===== src/rtl/multicycle_control_pkg.sv =====
// Shared encodings for the multi-cycle RV32I main control unit: opcodes,
// FSM states, instruction classes, datapath select codes and fault codes.
package control_pkg;

  localparam logic [6:0] OP_R      = 7'b0110011;
  localparam logic [6:0] OP_I      = 7'b0010011;
  localparam logic [6:0] OP_LOAD   = 7'b0000011;
  localparam logic [6:0] OP_STORE  = 7'b0100011;
  localparam logic [6:0] OP_BRANCH = 7'b1100011;
  localparam logic [6:0] OP_JAL    = 7'b1101111;

  typedef enum logic [3:0] {
    S_IDLE, S_FETCH, S_DECODE, S_EXEC_R, S_EXEC_I, S_MEM_ADDR, S_MEM_RD,
    S_MEM_WR, S_WB_ALU, S_WB_MEM, S_BRANCH, S_JAL, S_FAULT
  } state_t;

  typedef enum logic [2:0] {
    CLS_R, CLS_I, CLS_LOAD, CLS_STORE, CLS_BRANCH, CLS_JAL, CLS_ILLEGAL
  } instr_class_t;

  localparam logic [1:0] ALU_ADD    = 2'b00;
  localparam logic [1:0] ALU_SUB    = 2'b01;
  localparam logic [1:0] ALU_RFUNCT = 2'b10;
  localparam logic [1:0] ALU_IFUNCT = 2'b11;

  localparam logic [1:0] SRC_A_PC     = 2'b00;
  localparam logic [1:0] SRC_A_RS1    = 2'b01;
  localparam logic [1:0] SRC_A_OLD_PC = 2'b10;

  localparam logic [1:0] SRC_B_RS2  = 2'b00;
  localparam logic [1:0] SRC_B_FOUR = 2'b01;
  localparam logic [1:0] SRC_B_IMM  = 2'b10;

  localparam logic [1:0] PC_SRC_ALU     = 2'b00;
  localparam logic [1:0] PC_SRC_ALU_OUT = 2'b01;
  localparam logic [1:0] PC_SRC_JUMP    = 2'b10;

  localparam logic [1:0] FAULT_NONE    = 2'b00;
  localparam logic [1:0] FAULT_ILLEGAL = 2'b01;
  localparam logic [1:0] FAULT_TIMEOUT = 2'b10;

  typedef struct packed {
    logic       pc_write;
    logic       pc_write_cond;
    logic       ir_write;
    logic       i_or_d;
    logic       mem_read;
    logic       mem_write;
    logic       mem_to_reg;
    logic       reg_write;
    logic [1:0] alu_src_a;
    logic [1:0] alu_src_b;
    logic [1:0] alu_op;
    logic [1:0] pc_source;
  } ctrl_t;

  // Per-state datapath controls. The FETCH ir_write/pc_write pulse depends on
  // memory ready and is added outside this table.
  function automatic ctrl_t state_ctrl(state_t s);
    ctrl_t c;
    c = '0;
    case (s)
      S_FETCH: begin
        c.mem_read  = 1'b1;
        c.alu_src_a = SRC_A_PC;
        c.alu_src_b = SRC_B_FOUR;
        c.alu_op    = ALU_ADD;
        c.pc_source = PC_SRC_ALU;
      end
      S_DECODE: begin
        c.alu_src_a = SRC_A_OLD_PC;
        c.alu_src_b = SRC_B_IMM;
      end
      S_EXEC_R: begin
        c.alu_src_a = SRC_A_RS1;
        c.alu_src_b = SRC_B_RS2;
        c.alu_op    = ALU_RFUNCT;
      end
      S_EXEC_I: begin
        c.alu_src_b = SRC_B_IMM;
        c.alu_op    = ALU_IFUNCT;
      end
      S_MEM_ADDR: begin
        c.alu_src_a = SRC_A_RS1;
        c.alu_src_b = SRC_B_IMM;
      end
      S_MEM_RD: begin
        c.i_or_d   = 1'b1;
        c.mem_read = 1'b1;
      end
      S_MEM_WR: begin
        c.i_or_d    = 1'b1;
        c.mem_write = 1'b1;
      end
      S_WB_ALU: c.reg_write = 1'b1;
      S_WB_MEM: begin
        c.reg_write  = 1'b1;
        c.mem_to_reg = 1'b1;
      end
      S_BRANCH: begin
        c.alu_src_a     = SRC_A_RS1;
        c.alu_src_b     = SRC_B_RS2;
        c.alu_op        = ALU_SUB;
        c.pc_write_cond = 1'b1;
        c.pc_source     = PC_SRC_ALU_OUT;
      end
      // rd receives old PC + 4 while the PC takes the jump target.
      S_JAL: begin
        c.pc_write  = 1'b1;
        c.pc_source = PC_SRC_JUMP;
        c.reg_write = 1'b1;
        c.alu_src_a = SRC_A_OLD_PC;
        c.alu_src_b = SRC_B_FOUR;
      end
      default: ;
    endcase
    return c;
  endfunction

endpackage


===== src/rtl/multicycle_control_if.sv =====
// Control-unit <-> datapath bundle: instruction opcode and memory ready in,
// datapath enables/selects and fault report out.
interface multicycle_control_if;
  logic [6:0] op_code;
  logic       mem_ready;
  logic       pc_write;
  logic       pc_write_cond;
  logic       ir_write;
  logic       i_or_d;
  logic       mem_read;
  logic       mem_write;
  logic       mem_to_reg;
  logic       reg_write;
  logic [1:0] alu_src_a;
  logic [1:0] alu_src_b;
  logic [1:0] alu_op;
  logic [1:0] pc_source;
  logic       fault;
  logic [1:0] fault_code;

  modport master (
    input  op_code, mem_ready,
    output pc_write, pc_write_cond, ir_write, i_or_d, mem_read, mem_write,
           mem_to_reg, reg_write, alu_src_a, alu_src_b, alu_op, pc_source,
           fault, fault_code
  );

  modport slave (
    output op_code, mem_ready,
    input  pc_write, pc_write_cond, ir_write, i_or_d, mem_read, mem_write,
           mem_to_reg, reg_write, alu_src_a, alu_src_b, alu_op, pc_source,
           fault, fault_code
  );
endinterface


===== src/rtl/multicycle_control_decode.sv =====
// Combinational opcode -> instruction class map; JAL is illegal when not supported.
module opcode_class_decode
  import control_pkg::*;
#(
  parameter bit SUPPORT_JAL = 1'b1
) (
  input  logic [6:0]   op_code,
  output instr_class_t op_class
);

  always_comb begin
    op_class = CLS_ILLEGAL;
    case (op_code)
      OP_R:      op_class = CLS_R;
      OP_I:      op_class = CLS_I;
      OP_LOAD:   op_class = CLS_LOAD;
      OP_STORE:  op_class = CLS_STORE;
      OP_BRANCH: op_class = CLS_BRANCH;
      OP_JAL:    op_class = SUPPORT_JAL ? CLS_JAL : CLS_ILLEGAL;
      default:   op_class = CLS_ILLEGAL;
    endcase
  end

endmodule


===== src/rtl/multicycle_control.sv =====
// Multi-cycle RV32I main control FSM: 3-5 cycles per instruction plus one per stall
// cycle; memory accesses hold on mem_ready low and fault after MAX_WAIT stalls.
module multicycle_control
  import control_pkg::*;
#(
  parameter bit          MEM_WAIT_EN = 1'b1,
  parameter int unsigned MAX_WAIT    = 15,
  parameter bit          SUPPORT_JAL = 1'b1
) (
  input  logic                 clk,
  input  logic                 rst_n,
  multicycle_control_if.master ctl
);

  localparam int CNT_W = (MAX_WAIT < 1) ? 1 : $clog2(MAX_WAIT + 1);
  // Counter value on the last tolerated stall cycle.
  localparam logic [CNT_W-1:0] CNT_LAST = CNT_W'(MAX_WAIT - 1);

  state_t             state;
  state_t             nxt;
  ctrl_t              ctrl_q;
  logic [CNT_W-1:0]   wait_cnt;
  logic               is_store_q;
  logic               fault_q;
  logic [1:0]         fault_code_q;
  instr_class_t       op_class;
  logic               ready_eff;
  logic               mem_state;
  logic               timeout;
  logic               fetch_go;

  opcode_class_decode #(.SUPPORT_JAL(SUPPORT_JAL)) u_decode (
    .op_code  (ctl.op_code),
    .op_class (op_class)
  );

  assign ready_eff = MEM_WAIT_EN ? ctl.mem_ready : 1'b1;
  assign mem_state = (state == S_FETCH) || (state == S_MEM_RD) || (state == S_MEM_WR);
  // Ready has priority: a completing access on the last allowed cycle is not a timeout.
  assign timeout   = mem_state && !ready_eff && (wait_cnt == CNT_LAST);
  assign fetch_go  = (state == S_FETCH) && ready_eff;

  always_comb begin
    nxt = state;
    case (state)
      S_IDLE:   nxt = S_FETCH;
      S_FETCH:  nxt = ready_eff ? S_DECODE : (timeout ? S_FAULT : S_FETCH);
      S_DECODE: begin
        case (op_class)
          CLS_R:                nxt = S_EXEC_R;
          CLS_I:                nxt = S_EXEC_I;
          CLS_LOAD, CLS_STORE:  nxt = S_MEM_ADDR;
          CLS_BRANCH:           nxt = S_BRANCH;
          CLS_JAL:              nxt = S_JAL;
          default:              nxt = S_FAULT;
        endcase
      end
      S_EXEC_R, S_EXEC_I: nxt = S_WB_ALU;
      S_MEM_ADDR: nxt = is_store_q ? S_MEM_WR : S_MEM_RD;
      S_MEM_RD:   nxt = ready_eff ? S_WB_MEM : (timeout ? S_FAULT : S_MEM_RD);
      S_MEM_WR:   nxt = ready_eff ? S_FETCH : (timeout ? S_FAULT : S_MEM_WR);
      S_WB_ALU, S_WB_MEM, S_BRANCH, S_JAL: nxt = S_FETCH;
      S_FAULT:    nxt = S_FAULT;
      default:    nxt = S_IDLE;
    endcase
  end

  always_ff @(posedge clk) begin
    if (!rst_n) begin
      state        <= S_IDLE;
      ctrl_q       <= '0;
      wait_cnt     <= '0;
      is_store_q   <= 1'b0;
      fault_q      <= 1'b0;
      fault_code_q <= FAULT_NONE;
    end else begin
      state  <= nxt;
      ctrl_q <= state_ctrl(nxt);
      if (nxt != state) begin
        wait_cnt <= '0;
      end else if (mem_state && !ready_eff) begin
        wait_cnt <= wait_cnt + CNT_W'(1);
      end
      if (state == S_DECODE) begin
        is_store_q <= (op_class == CLS_STORE);
      end
      // Only DECODE can fault on opcode; every other fault entry is a stall timeout.
      if (nxt == S_FAULT && state != S_FAULT) begin
        fault_q      <= 1'b1;
        fault_code_q <= (state == S_DECODE) ? FAULT_ILLEGAL : FAULT_TIMEOUT;
      end
    end
  end

  assign ctl.pc_write      = ctrl_q.pc_write | fetch_go;
  assign ctl.pc_write_cond = ctrl_q.pc_write_cond;
  assign ctl.ir_write      = fetch_go;
  assign ctl.i_or_d        = ctrl_q.i_or_d;
  assign ctl.mem_read      = ctrl_q.mem_read;
  assign ctl.mem_write     = ctrl_q.mem_write;
  assign ctl.mem_to_reg    = ctrl_q.mem_to_reg;
  assign ctl.reg_write     = ctrl_q.reg_write;
  assign ctl.alu_src_a     = ctrl_q.alu_src_a;
  assign ctl.alu_src_b     = ctrl_q.alu_src_b;
  assign ctl.alu_op        = ctrl_q.alu_op;
  assign ctl.pc_source     = ctrl_q.pc_source;
  assign ctl.fault         = fault_q;
  assign ctl.fault_code    = fault_code_q;

endmodule


===== src/flat_wrapper.sv =====
// flat-port wrapper written by rule: the top's interface ports become plain ports
module multicycle_control_flat import control_pkg::*;
#(
  parameter bit          MEM_WAIT_EN = 1'b1,
  parameter int unsigned MAX_WAIT    = 15,
  parameter bit          SUPPORT_JAL = 1'b1
)
  (clk, rst_n, ctl_op_code, ctl_mem_ready, ctl_pc_write, ctl_pc_write_cond, ctl_ir_write, ctl_i_or_d, ctl_mem_read, ctl_mem_write, ctl_mem_to_reg, ctl_reg_write, ctl_alu_src_a, ctl_alu_src_b, ctl_alu_op, ctl_pc_source, ctl_fault, ctl_fault_code);
  multicycle_control_if ctl_i ();
  input  logic clk;
  input  logic rst_n;
  input wire logic [$bits(ctl_i.op_code)-1:0] ctl_op_code;
  input wire logic [$bits(ctl_i.mem_ready)-1:0] ctl_mem_ready;
  output wire logic [$bits(ctl_i.pc_write)-1:0] ctl_pc_write;
  output wire logic [$bits(ctl_i.pc_write_cond)-1:0] ctl_pc_write_cond;
  output wire logic [$bits(ctl_i.ir_write)-1:0] ctl_ir_write;
  output wire logic [$bits(ctl_i.i_or_d)-1:0] ctl_i_or_d;
  output wire logic [$bits(ctl_i.mem_read)-1:0] ctl_mem_read;
  output wire logic [$bits(ctl_i.mem_write)-1:0] ctl_mem_write;
  output wire logic [$bits(ctl_i.mem_to_reg)-1:0] ctl_mem_to_reg;
  output wire logic [$bits(ctl_i.reg_write)-1:0] ctl_reg_write;
  output wire logic [$bits(ctl_i.alu_src_a)-1:0] ctl_alu_src_a;
  output wire logic [$bits(ctl_i.alu_src_b)-1:0] ctl_alu_src_b;
  output wire logic [$bits(ctl_i.alu_op)-1:0] ctl_alu_op;
  output wire logic [$bits(ctl_i.pc_source)-1:0] ctl_pc_source;
  output wire logic [$bits(ctl_i.fault)-1:0] ctl_fault;
  output wire logic [$bits(ctl_i.fault_code)-1:0] ctl_fault_code;
  assign ctl_i.op_code = ctl_op_code;
  assign ctl_i.mem_ready = ctl_mem_ready;
  assign ctl_pc_write = ctl_i.pc_write;
  assign ctl_pc_write_cond = ctl_i.pc_write_cond;
  assign ctl_ir_write = ctl_i.ir_write;
  assign ctl_i_or_d = ctl_i.i_or_d;
  assign ctl_mem_read = ctl_i.mem_read;
  assign ctl_mem_write = ctl_i.mem_write;
  assign ctl_mem_to_reg = ctl_i.mem_to_reg;
  assign ctl_reg_write = ctl_i.reg_write;
  assign ctl_alu_src_a = ctl_i.alu_src_a;
  assign ctl_alu_src_b = ctl_i.alu_src_b;
  assign ctl_alu_op = ctl_i.alu_op;
  assign ctl_pc_source = ctl_i.pc_source;
  assign ctl_fault = ctl_i.fault;
  assign ctl_fault_code = ctl_i.fault_code;
  multicycle_control #(.MEM_WAIT_EN(MEM_WAIT_EN), .MAX_WAIT(MAX_WAIT), .SUPPORT_JAL(SUPPORT_JAL)) u_core (.clk(clk), .rst_n(rst_n), .ctl(ctl_i));
endmodule

===== config.mk =====
export PLATFORM = ihp-sg13g2
export DESIGN_NAME = multicycle_control_flat
export DESIGN_NICKNAME = d
export VERILOG_FILES = /design/src/rtl/multicycle_control_pkg.sv /design/src/rtl/multicycle_control_if.sv /design/src/rtl/multicycle_control_decode.sv /design/src/rtl/multicycle_control.sv /design/src/flat_wrapper.sv
export SDC_FILE = /design/constraint.sdc
export NUM_CORES = 1
export LEC_CHECK = 0
export BUFFER_PORTS_ARGS = -buffer_cell sg13g2_buf_4
export CORE_MARGIN = 22
export CORE_UTILIZATION = 50
export DETAILED_ROUTE_END_ITERATION = 7
export PLACE_DENSITY = 0.73
export SLEW_MARGIN = 20
export SYNTH_ARGS = -nofsm -noshare
export SYNTH_HDL_FRONTEND = slang
export SYNTH_HIERARCHICAL = 1
export SYNTH_SLANG_ARGS = --single-unit

===== constraint.sdc =====
create_clock -name clk -period 2.48 [get_ports clk]
set_clock_uncertainty 0.15 [all_clocks]
set_input_delay 0.248 -clock clk [delete_from_list [all_inputs] [get_ports clk]]
set_output_delay 0.248 -clock clk [all_outputs]
set_load 0.05 [all_outputs]

==> results of run 1 <==
-- power by group through the flow --
stage          clock network, mW  logic (mW)  registers, mW
2_1_floorplan                  0       0.103          0.628
3_3_place_gp                   0       0.146          0.625
3_5_place_dp                   0       0.149          0.626
4_1_cts                    0.176       0.149          0.616
5_1_grt                    0.188       0.162          0.617
6_report                   0.167       0.149          0.617
-- Yosys cell counts (all sizes together) --
cell / instances / area share
o21ai: 6 / 0.019
nor4: 3 / 0.011
and2: 3 / 0.0095
nand4: 4 / 0.015
nor3: 12 / 0.043
a21oi: 14 / 0.044
and3: 3 / 0.013
nand2: 17 / 0.043
inv: 9 / 0.017
nor2: 17 / 0.043
a221oi: 6 / 0.030
or2: 8 / 0.027
nand3: 4 / 0.013
xnor2: 3 / 0.015
buf: 16 / 0.050
a21o: 4 / 0.018
or3: 1 / 0.0051
nand3b: 2 / 0.0089
nor2b: 7 / 0.023
tiehi: 1 / 0.0025
dfrbpq: 27 / 0.46
a22oi: 3 / 0.011
nand2b: 11 / 0.037
mux2: 3 / 0.019
xor2: 4 / 0.020
-- metrics by stage --
| step | cells | power, mW |
|---|---|---|
| final | 237 | 0.934 |
| after floorplan | 214 | 0.731 |
| after global routing | 237 | 0.967 |
| after global placement | 231 | 0.771 |
| after CTS | 237 | 0.942 |
| after detailed placement | 231 | 0.774 |
-- cells in the final DEF, fill, tap and decap left out --
cell type / n
a21o_1: 4
a21oi_1: 14
a221oi_1: 6
a22oi_1: 3
and2_1: 3
and3_1: 3
buf_1: 5
buf_4: 33
dfrbpq_1: 27
inv_1: 10
mux2_1: 3
nand2_1: 17
nand2b_1: 10
nand2b_2: 1
nand3_1: 4
nand3b_1: 2
nand4_1: 4
nor2_1: 17
nor2b_1: 6
nor2b_2: 1
nor3_1: 10
nor3_2: 2
nor4_1: 3
o21ai_1: 6
or2_1: 6
or2_2: 2
or3_2: 1
tiehi: 27
xnor2_1: 3
xor2_1: 4
-- layout make-up --
cell class,count,area share
Clock buffer,5,0.0211
Sequential cell,27,0.385
Inverter,9,0.0143
Clock inverter,1,0.00159
Timing Repair Buffer,33,0.129
Multi-Input combinational cell,135,0.392
Tie cell,27,0.0571
-- layer usage --
layer	up-vias	wire length, um	global-route usage
Metal5	-	0	0
Metal4	0	406	0.00638
Metal3	66	2300	0.0812
Metal2	631	2850	0.145
Metal1	725	-	-
-- kinds of logic after synthesis --
logic type             count (synthesis)  share of synthesized area
AND/OR/NAND/NOR                       92                      0.292
other                                  1                    0.00253
flip-flops                            27                      0.461
AO/OA/AOI/OAI                         33                      0.123
multiplexers                           3                     0.0190
buffers and inverters                 25                     0.0671
XOR/XNOR                               7                     0.0354
-- path summary, 6_finish.rpt --
check,startpoint,cells after the start,endpoint,slack (ns)
setup / recovery,ctl_op_code[3],10,u_core/wait_cnt[0]$_SDFFE_PP0P_,0.51
hold / removal,rst_n,2,u_core/is_store_q$_SDFFE_PN0P_,0.07
setup reg to reg,u_core/state[1]$_SDFF_PN0_,7,u_core/wait_cnt[0]$_SDFFE_PP0P_,0.58
hold reg to reg,u_core/ctl.fault$_SDFFE_PN0P_,2,u_core/ctl.fault$_SDFFE_PN0P_,0.16
==> summary.md, run 1 <==
| Metric | Value |
|---|---|
| Run status | `finished, final reports clean` |
| CP Data Arrival Time | `1.87 ns` |
| Largest stage delay, worst path | `0.36 ns` |
| Cells after synthesis | `188` |
| Port Buffers | `28` |
| Net switching share of the total power | `0.206` |
| Worst Setup Slack post-DPL | `0.348 ns` |
| Horizontal extent of the die | `120 um` |
| Slew margin rel. | `0.792` |
| # Max-Cap Violations | `0` |
| DRC Markers | `0` |
| Vias per cell | `6.00` |
| Static leakage | `139 nW` |
| Mapped Avg Cell Area | `15.2 sq um` |
| Floorplan die height | `120 um` |
| Routability congestion estimate from global placement | `0.480` |
| Initial antenna violation count | `0` |
| Max-fanout violation count | `0` |
| Endpoint class of the critical path | `register` |
| Average wire length per cell after detail routing | `23.4 um` |
| Number of DRC violations after detailed-routing iteration 0 | `114` |
| Internal cell power | `0.742 mW` |
| Critical Path Fanout Max | `5` |
| Cell with the largest stage delay on the worst path | `a221oi_1` |
| Number of warnings issued by yosys | `5` |
| Maximum number of buffers from clock root to sink | `2` |
| Tap cell count | `0` |
| Actual slew at the worst max-slew pin | `0.521 ns` |
| Distinct cells, synth | `32` |
| Clock tree from TritonCTS | `done` |
| WS Path Type | `primary input to register` |
| RSZ-0062 raised after global routing | `no` |
| Worst hold slack after final layout | `0.0715 ns` |
| Number of flip-flops and latches in the synthesized netlist | `27` |
| Hold violation total from the final report | `0` |
| Number of setup buffers added after CTS | `0` |
| Routed wire length | `5560 um` |
| Die ar. | `14300 sq um` |
| Clock insertion delay at the later pin of the skew report | `0.19 ns` |
| Count of final max-slew check failures | `0` |
| Cts repair resizes | `0` |
| Seq/Total Area, Yosys | `0.461` |
| Upper clock frequency limit | `506 MHz` |
| Final Setup Violations | `0` |
| Type of element launching the critical path | `primary input` |
| Reported net switching power | `0.192 mW` |
| Global-route wire length before repair | `8850 um` |
| Number of buffers added to fix hold violations after cts | `0` |
| Overflow after GRT | `0` |
| Post-DP HPWL | `4530 um` |
| Net total in the final layout | `248` |
| Number of filler instances in the final layout | `293` |
| Data required, critical path | `2.37 ns` |
| Post-route setup slack | `0.505 ns` |
| Total I/O pin count | `29` |
| Post-route cell area | `3430 sq um` |
| Register area | `1320 sq um` |
| Count of antenna-violating nets left after detailed routing | `0` |
| Total via count in the routed design | `1422` |
| Minimum period implied by the final worst setup slack | `1.97 ns` |
| Number of levels the H-tree was split into | `2` |
| Antenna diodes | `0` |
| Proportion of power drawn by combinational gates | `0.160` |
| Initial core utilization | `0.530` |
| Largest registers | `u_core/state (4), u_core/wait_cnt (4)` |
| VDD IR max | `4.34 mV` |
| Final core occ | `0.634` |
| Worst Path Buf+Inv | `1` |
| Number of clock buffers inserted by TritonCTS | `5` |
| Vias in the first global route | `1442` |
| Kind of cell adding the most delay to the critical path | `simple AND/OR/NAND/NOR gates` |
| Fin Setup TNS | `0 ns` |
| Clock input transition at the sequential cells of the worst setup and hold paths | `0.05 ns` |
| Fin crit share | `0.796` |
| Hold Path Class | `primary input to register` |
| Fraction of final layout cells with drive strength greater than 1 | `0.169` |
| Root cell of the clock tree | `buf_4` |
| Mapped Area | `2870 sq um` |
| Clock share of power | `0.179` |
| Site Rows | `19` |
| GRT Resource Usage Total | `0.0558` |
| Sequential group share of total power | `0.661` |
| Area occupied by multi-input gates | `1340 sq um` |
| Maximum number of pins on one net before global-route repair | `9` |
| Areal power density over the cells | `272 nW/um^2` |
| CORE AREA | `5410 sq um` |
| Synth-to-Final Area Change | `19.7%` |
| Sinks on the clock net | `27` |
| Crit path cell chain | `buf_4 > nor3_2 > o21ai_1 > a21oi_1 > nor2b_1 > nor2_1 > a221oi_1 > or2_1 > nand4_1 > nor3_1` |
| Detailed-routing iteration count for the pre-antenna-repair pass | `5` |
| Area after detailed placement | `3350 sq um` |
Note: power is estimated with default switching activity, not from simulation.
==> run 2: changes to the inputs <==
==> constraint.sdc (replaced) <==
create_clock -name clk -period 1.9 [get_ports clk]
set_clock_uncertainty 0.15 [all_clocks]
set_input_delay 0.19 -clock clk [delete_from_list [all_inputs] [get_ports clk]]
set_output_delay 0.19 -clock clk [all_outputs]
set_load 0.05 [all_outputs]
==> run 2 against run 1 <==
Effect of this change: flip-flop and latch count unchanged; clock power increased by 28%; first-iteration DRC count increased by 39%; sequential power increased by 30%; largest power group unchanged; power increased by 30%; critical path type is now register to register; non-clock buffer count increased by 6.
==> summary.md, run 2 (synthesis results as in run 1) <==
| Metric | Value |
|---|---|
| Number of placed instances, taps included | `236 (+2.2%)` |
| Routed wire length | `5270 um (-5.2%)` |
| Areal power density over the cells | `349 nW/um^2 (+28%)` |
| Final Setup Violations | `0 (unchanged)` |
| Vias in the first global route | `1412 (-2.1%)` |
| Clock input transition at the sequential cells of the worst setup and hold paths | `0.05 ns (about the same)` |
| GRT Resource Usage Total | `0.0530 (-0.00275)` |
| Initial antenna violation count | `0 (unchanged)` |
| Overflow after GRT | `0 (unchanged)` |
| Sinks on the clock net | `27 (unchanged)` |
| Fraction of final layout cells with drive strength greater than 1 | `0.165 (-0.00417)` |
| Maximum number of buffers from clock root to sink | `2 (unchanged)` |
| Cell with the largest stage delay on the worst path | `dfrbpq_1` |
| Fin crit share | `0.891` |
| Static leakage | `140 nW (+0.39%)` |
| Clock insertion delay at the later pin of the skew report | `0.19 ns (about the same)` |
| Post-DP HPWL | `4310 um (-4.9%)` |
| VDD IR max | `8.23 mV (+90%)` |
| Critical Path Fanout Max | `8 (+3)` |
| Number of clock buffers inserted by TritonCTS | `5 (unchanged)` |
| Routability congestion estimate from global placement | `0.481 (+0.23%)` |
| Hold Path Class | `primary input to register` |
| Most common cell after layout, fill and taps aside | `buf_4` |
| Number of standard cells in the final layout excluding fillers | `243 (+2.5%)` |
| Worst hold slack after final layout | `0.0704 ns (-0.00114 ns)` |
| Root cell of the clock tree | `buf_4` |
| Antenna diodes | `0 (unchanged)` |
| Worst Path Buf+Inv | `2 (+1)` |
| Actual slew at the worst max-slew pin | `0.337 ns (-0.184 ns)` |
| # Max-Cap Violations | `0 (unchanged)` |
| Endpoint class of the critical path | `register` |
| RSZ-0062 raised after global routing | `no` |
| Sum of internal, switching and leakage power | `1.22 mW (+30%)` |
| Count of final max-slew check failures | `0 (unchanged)` |
| Hold violation total from the final report | `0 (unchanged)` |
| Commonest cells after routing, fill and taps aside | `33 x buf_4, 27 x dfrbpq_1, 27 x tiehi, 17 x nand2_1, 17 x nor2_1` |
| Final core occ | `0.644 (+0.00972)` |
| Number of DRC violations after detailed-routing iteration 0 | `158 (+39%)` |
| Fin Setup TNS | `0 ns (unchanged)` |
| Max-fanout violation count | `0 (unchanged)` |
| Die ar. | `14300 sq um (unchanged)` |
| CORE AREA | `5410 sq um (unchanged)` |
| Clock tree from TritonCTS | `done` |
| Largest registers | `u_core/state (4), u_core/wait_cnt (4)` |
| Largest stage delay, worst path | `0.22 ns (-0.14 ns)` |
| Crit path cell chain | `buf_1 > nand2b_1 > nor3_2 > a221oi_1 > buf_1 > or2_2 > mux2_1 > a21oi_1` |
| Critical path's most frequent cell | `buf_1` |
| Number of levels the H-tree was split into | `2 (unchanged)` |
| Total I/O pin count | `29 (unchanged)` |
| Data required, critical path | `1.81 ns (-0.56 ns)` |
| CP Data Arrival Time | `1.61 ns (-0.26 ns)` |
| WS Path Type | `register to register` |
| Type of element launching the critical path | `register` |
| Net total in the final layout | `254 (+2.4%)` |
| Synth-to-Final Area Change | `21.6%` |
| Kind of cell adding the most delay to the critical path | `simple AND/OR/NAND/NOR gates` |
| Floorplan die height | `120 um (unchanged)` |
| Maximum number of pins on one net before global-route repair | `9 (unchanged)` |
| Tap cell count | `0 (unchanged)` |
| Initial core utilization | `0.530 (unchanged)` |
| Horizontal extent of the die | `120 um (unchanged)` |
| Count of antenna-violating nets left after detailed routing | `0 (unchanged)` |
| Minimum period implied by the final worst setup slack | `1.69 ns` |
| Site Rows | `19 (unchanged)` |
| Run status | `finished, final reports clean` |
| Cts repair resizes | `0 (unchanged)` |
| Port Buffers | `28 (unchanged)` |
| Slew margin rel. | `0.865 (+0.0733)` |
| Total via count in the routed design | `1399 (-1.6%)` |
| DRC Markers | `0 (unchanged)` |
| Vias per cell | `5.76 (-4.0%)` |
| Global-route wire length before repair | `8480 um (-4.1%)` |
| Detailed-routing iteration count for the pre-antenna-repair pass | `4 (-1)` |
| Average wire length per cell after detail routing | `21.7 um (-7.5%)` |
| Upper clock frequency limit | `591 MHz` |
-- run 2: cell types whose count changed in the layout (fill, tap and decap cells not counted), sizes merged --
cell         before  now
buf              38   43
dlygate4sd3       0    1
-- run 2: repair_timing --
action,4_1_cts,5_1_grt
hold buffers,0,1
hold endpoints to repair,0,1
setup endpoints to repair,0,0
setup buffers,0,0
-- run 2: worst reg2reg max path, delay by kind of cell, from the launching register on --
family	cells	stage delay, ns
AOI/OAI and AO/OA	2	0.23
buffers and inverters	2	0.31
and+or+nand+nor	3	0.50
muxes	1	0.13
DFF	1	0.22
-- run 2: metrics by stage --
stage / cell area, sq um / worst slack (ns)
after floorplan: 3060 / 0.227
after global placement: 3390 / 0.143
after detailed placement: 3390 / 0.0584
after CTS: 3470 / 0.233
after global routing: 3490 / 0.0802
final: 3490 / 0.208
-- run 2: final timing paths --
| check | from | end | slack (ns) | depth (start not counted) |
|---|---|---|---|---|
| setup / recovery | u_core/state[1]$_SDFF_PN0_ | u_core/ctl.alu_src_a[0]$_SDFF_PN0_ | 0.21 | 8 |
| hold / removal | ctl_mem_ready | u_core/ctl.mem_to_reg$_SDFF_PN0_ | 0.07 | 3 |
| setup reg to reg | u_core/state[1]$_SDFF_PN0_ | u_core/ctl.alu_src_a[0]$_SDFF_PN0_ | 0.21 | 8 |
| hold reg to reg | u_core/ctl.fault$_SDFFE_PN0P_ | u_core/ctl.fault$_SDFFE_PN0P_ | 0.16 | 2 |
-- run 2: power by group --
part           internal (mW)  switching, mW
sequential             0.796        0.00951
combinational         0.0780          0.122
clock                 0.0989          0.114
-- run 2: layout make-up --
type	count	area (sq um)
inverters	9	49.0
flip-flops and latches	27	1320
tie cells	27	196
clock inverters	1	5.44
fillers	279	1930
clock buffers	5	72.6
multi-input cells	135	1340
repair buffers	39	495
-- run 2: layer usage --
layer	GRT usage	wire [um]	vias up
Metal1	-	-	737
Metal2	0.134	2700	604
Metal3	0.0799	2220	58
Metal4	0.00570	351	0
Metal5	0	0	-
==> run 3: changes to the inputs <==
--- a/config.mk
+++ b/config.mk
@@ -8,8 +8,10 @@
 export BUFFER_PORTS_ARGS = -buffer_cell sg13g2_buf_4
 export CORE_MARGIN = 22
 export CORE_UTILIZATION = 50
+export CTS_CLUSTER_DIAMETER = 100
 export DETAILED_ROUTE_END_ITERATION = 7
-export PLACE_DENSITY = 0.73
+export MAX_ROUTING_LAYER = Metal4
+export PLACE_DENSITY = 0.76
 export SLEW_MARGIN = 20
 export SYNTH_ARGS = -nofsm -noshare
 export SYNTH_HDL_FRONTEND = slang
==> constraint.sdc (replaced) <==
create_clock -name clk -period 1.5 [get_ports clk]
set_clock_uncertainty 0.15 [all_clocks]
set_input_delay 0.15 -clock clk [delete_from_list [all_inputs] [get_ports clk]]
set_output_delay 0.15 -clock clk [all_outputs]
set_load 0.05 [all_outputs]
==> run 3 against run 2 <==
Effect of this change: the flow now finishes with violations (setup timing); routed wire length rose by 13%; core utilization grew 9.4 points; worst hold slack got worse by 0.051 ns; flip-flop and latch count unchanged; register-to-register slack worse by 0.23 ns; clock power is 27% higher; via count up 10%; non-clock buffer count grew 38; first-iteration DRC count up 15%; design area increased by 15%; clock-buffer cell count unchanged; setup slack got worse by 0.23 ns; critical path type unchanged.
==> summary.md, run 3 (synthesis results as in run 1) <==
| Metric | Value |
|---|---|
| CORE AREA | `5410 sq um (unchanged)` |
| Number of clock buffers inserted by TritonCTS | `5 (unchanged)` |
| Routed wire length | `5970 um (+13%)` |
| Floorplan die height | `120 um (unchanged)` |
| RSZ-0062 raised after global routing | `yes` |
| Maximum number of buffers from clock root to sink | `2 (unchanged)` |
| Number of levels the H-tree was split into | `2 (unchanged)` |
| Detailed-routing iteration count for the pre-antenna-repair pass | `4 (unchanged)` |
| Post-DP HPWL | `4800 um (+11%)` |
| Sinks on the clock net | `27 (unchanged)` |
| Clock input transition at the sequential cells of the worst setup and hold paths | `0.05 ns (about the same)` |
| Net total in the final layout | `292 (+15%)` |
| Horizontal extent of the die | `120 um (unchanged)` |
| Hold violation total from the final report | `0 (unchanged)` |
| VDD IR max | `4.50 mV (-45%)` |
| Register area | `1330 sq um (+0.55%)` |
| Area occupied by multi-input gates | `1450 sq um (+8.0%)` |
| Static leakage | `115 nW (-18%)` |
| Number of filler instances in the final layout | `246 (-12%)` |
| Global-route wire length before repair | `9330 um (+10%)` |
| Clock insertion delay at the later pin of the skew report | `0.19 ns (about the same)` |
| Post-route setup slack | `-0.0212 ns (-0.229 ns)` |
| Type of element launching the critical path | `register` |
| Site Rows | `19 (unchanged)` |
| Average wire length per cell after detail routing | `21.2 um (-2.0%)` |
| Actual slew at the worst max-slew pin | `0.248 ns (-0.0891 ns)` |
| Initial core utilization | `0.530 (unchanged)` |
| Routability congestion estimate from global placement | `0.625 (+30%)` |
| # Max-Cap Violations | `0 (unchanged)` |
| DRC Markers | `0 (unchanged)` |
| Slew margin rel. | `0.901 (+0.0355)` |
| Count of final max-slew check failures | `0 (unchanged)` |
| Minimum period implied by the final worst setup slack | `1.52 ns (-0.171 ns)` |
| Upper clock frequency limit | `657 MHz (+11%)` |
| Areal power density over the cells | `406 nW/um^2 (+16%)` |
| Worst hold slack after final layout | `0.0197 ns (-0.0507 ns)` |
| Vias per cell | `5.48 (-4.8%)` |
| Count of antenna-violating nets left after detailed routing | `0 (unchanged)` |
| Tap cell count | `0 (unchanged)` |
| Overflow after GRT | `0 (unchanged)` |
| Largest registers | `u_core/state (4), u_core/wait_cnt (4)` |
| Root cell of the clock tree | `buf_4` |
| Data required, critical path | `1.42 ns (-0.39 ns)` |
| GRT Resource Usage Total | `0.0813 (+0.0282)` |
| Critical Path Fanout Max | `7 (-1)` |
| Number of DRC violations after detailed-routing iteration 0 | `182 (+15%)` |
| Hold Path Class | `primary input to register` |
| Max-fanout violation count | `0 (unchanged)` |
| Fraction of final layout cells with drive strength greater than 1 | `0.278 (+0.113)` |
| Most common cell after layout, fill and taps aside | `buf_1` |
| Run status | `complete, but fails checks` |
| CP Data Arrival Time | `1.44 ns (-0.17 ns)` |
| Clock tree from TritonCTS | `done` |
| Vias in the first global route | `1533 (+8.6%)` |
| Failing checks | `setup timing` |
| Antenna diodes | `0 (unchanged)` |
| Total I/O pin count | `29 (unchanged)` |
| Worst Setup Slack post-DPL | `-0.185 ns (-0.244 ns)` |
| Commonest cells after routing, fill and taps aside | `35 x buf_1, 33 x buf_4, 27 x tiehi, 23 x dfrbpq_1, 14 x nor2_1` |
| Maximum number of pins on one net before global-route repair | `9 (unchanged)` |
| Total via count in the routed design | `1540 (+10%)` |
| Die ar. | `14300 sq um (unchanged)` |
| Endpoint class of the critical path | `register` |
| Synth-to-Final Area Change | `39.4%` |
| Initial antenna violation count | `0 (unchanged)` |
| Port Buffers | `28 (unchanged)` |
| WS Path Type | `register to register` |
| Final Setup Violations | `5 (+5)` |
| Fin crit share | `1.01 (+0.123)` |
[run 3: cell count changes in the layout (fill, tap and decap cells not counted), moves of 3 or more]
| cell | previous run | this run |
|---|---|---|
| buf_1 | 10 | 35 |
| buf_2 | 0 | 8 |
| buf_8 | 0 | 4 |
| dfrbpq_1 | 27 | 23 |
| dfrbpq_2 | 0 | 4 |
| nand2_1 | 17 | 12 |
| nand2_2 | 0 | 5 |
| nor2_1 | 17 | 14 |
| nor2_2 | 0 | 3 |
| nor3_1 | 10 | 4 |
| nor3_2 | 2 | 8 |
[run 3: area by class of cell]
type,instances,share of cell area
Clock buffer,5,0.0182
Clock inverter,1,0.00136
Inverter,9,0.0127
Multi-Input combinational cell,135,0.363
Sequential cell,27,0.333
Tie cell,27,0.0490
Timing Repair Buffer,77,0.223
[run 3: worst paths after layout]
path                                                    start                          endpoint  slack, ns  depth (start not counted)
worst max-delay path               u_core/state[1]$_SDFF_PN0_   u_core/ctl.alu_op[0]$_SDFF_PN0_      -0.02                          9
worst min-delay path                            ctl_mem_ready  u_core/ctl.mem_to_reg$_SDFF_PN0_       0.02                          3
worst max register to register     u_core/state[1]$_SDFF_PN0_   u_core/ctl.alu_op[0]$_SDFF_PN0_      -0.02                          9
worst min register to register  u_core/ctl.fault$_SDFFE_PN0P_     u_core/ctl.fault$_SDFFE_PN0P_       0.16                          2
[run 3: timing repair]
item / in CTS / in global routing
hold buffers: 1 / 0
setup buffers: 0 / 8
pin swaps: 3 / 16
endpoints found under the hold margin: 3 / 0
endpoints found under the setup margin: 13 / 20
resized for setup: 3 / 28
[run 3: layer usage]
metal   wire [um]  vias up  track usage
Metal5          0        -            -
Metal2       3130      655        0.158
Metal1          -      820            -
Metal3       2480       65       0.0839
Metal4        363        0      0.00134
[run 3: where the power goes]
part / total (mW) / switching [mW] / internal [mW]
registers: 1.02 / 0.0145 / 1.01
logic: 0.327 / 0.177 / 0.150
clock network: 0.270 / 0.145 / 0.125
total: 1.62 / 0.336 / 1.29
[run 3: per-stage QoR]
stage	power, mW	instance area (sq um)	util	instances	setup TNS (ns)
2_1_floorplan	1.21	3080	-	214	-0.325
3_3_place_gp	1.31	3670	0.678	266	-1.58
3_5_place_dp	1.32	3670	0.678	266	-2.93
4_1_cts	1.59	3770	0.696	273	0
5_1_grt	1.68	4000	0.738	281	-0.746
6_report	1.62	4000	0.738	281	-0.0406
[run 3: critical path, cell delays in order, from the launching register on]
cell and delay, ns:
dfrbpq_2 0.22, buf_2 0.09, nand3b_1 0.08, o21ai_1 0.07, a221oi_1 0.21, nand3_1 0.17, buf_8 0.12, buf_1 0.07
or2_1 0.14, a21oi_1 0.08
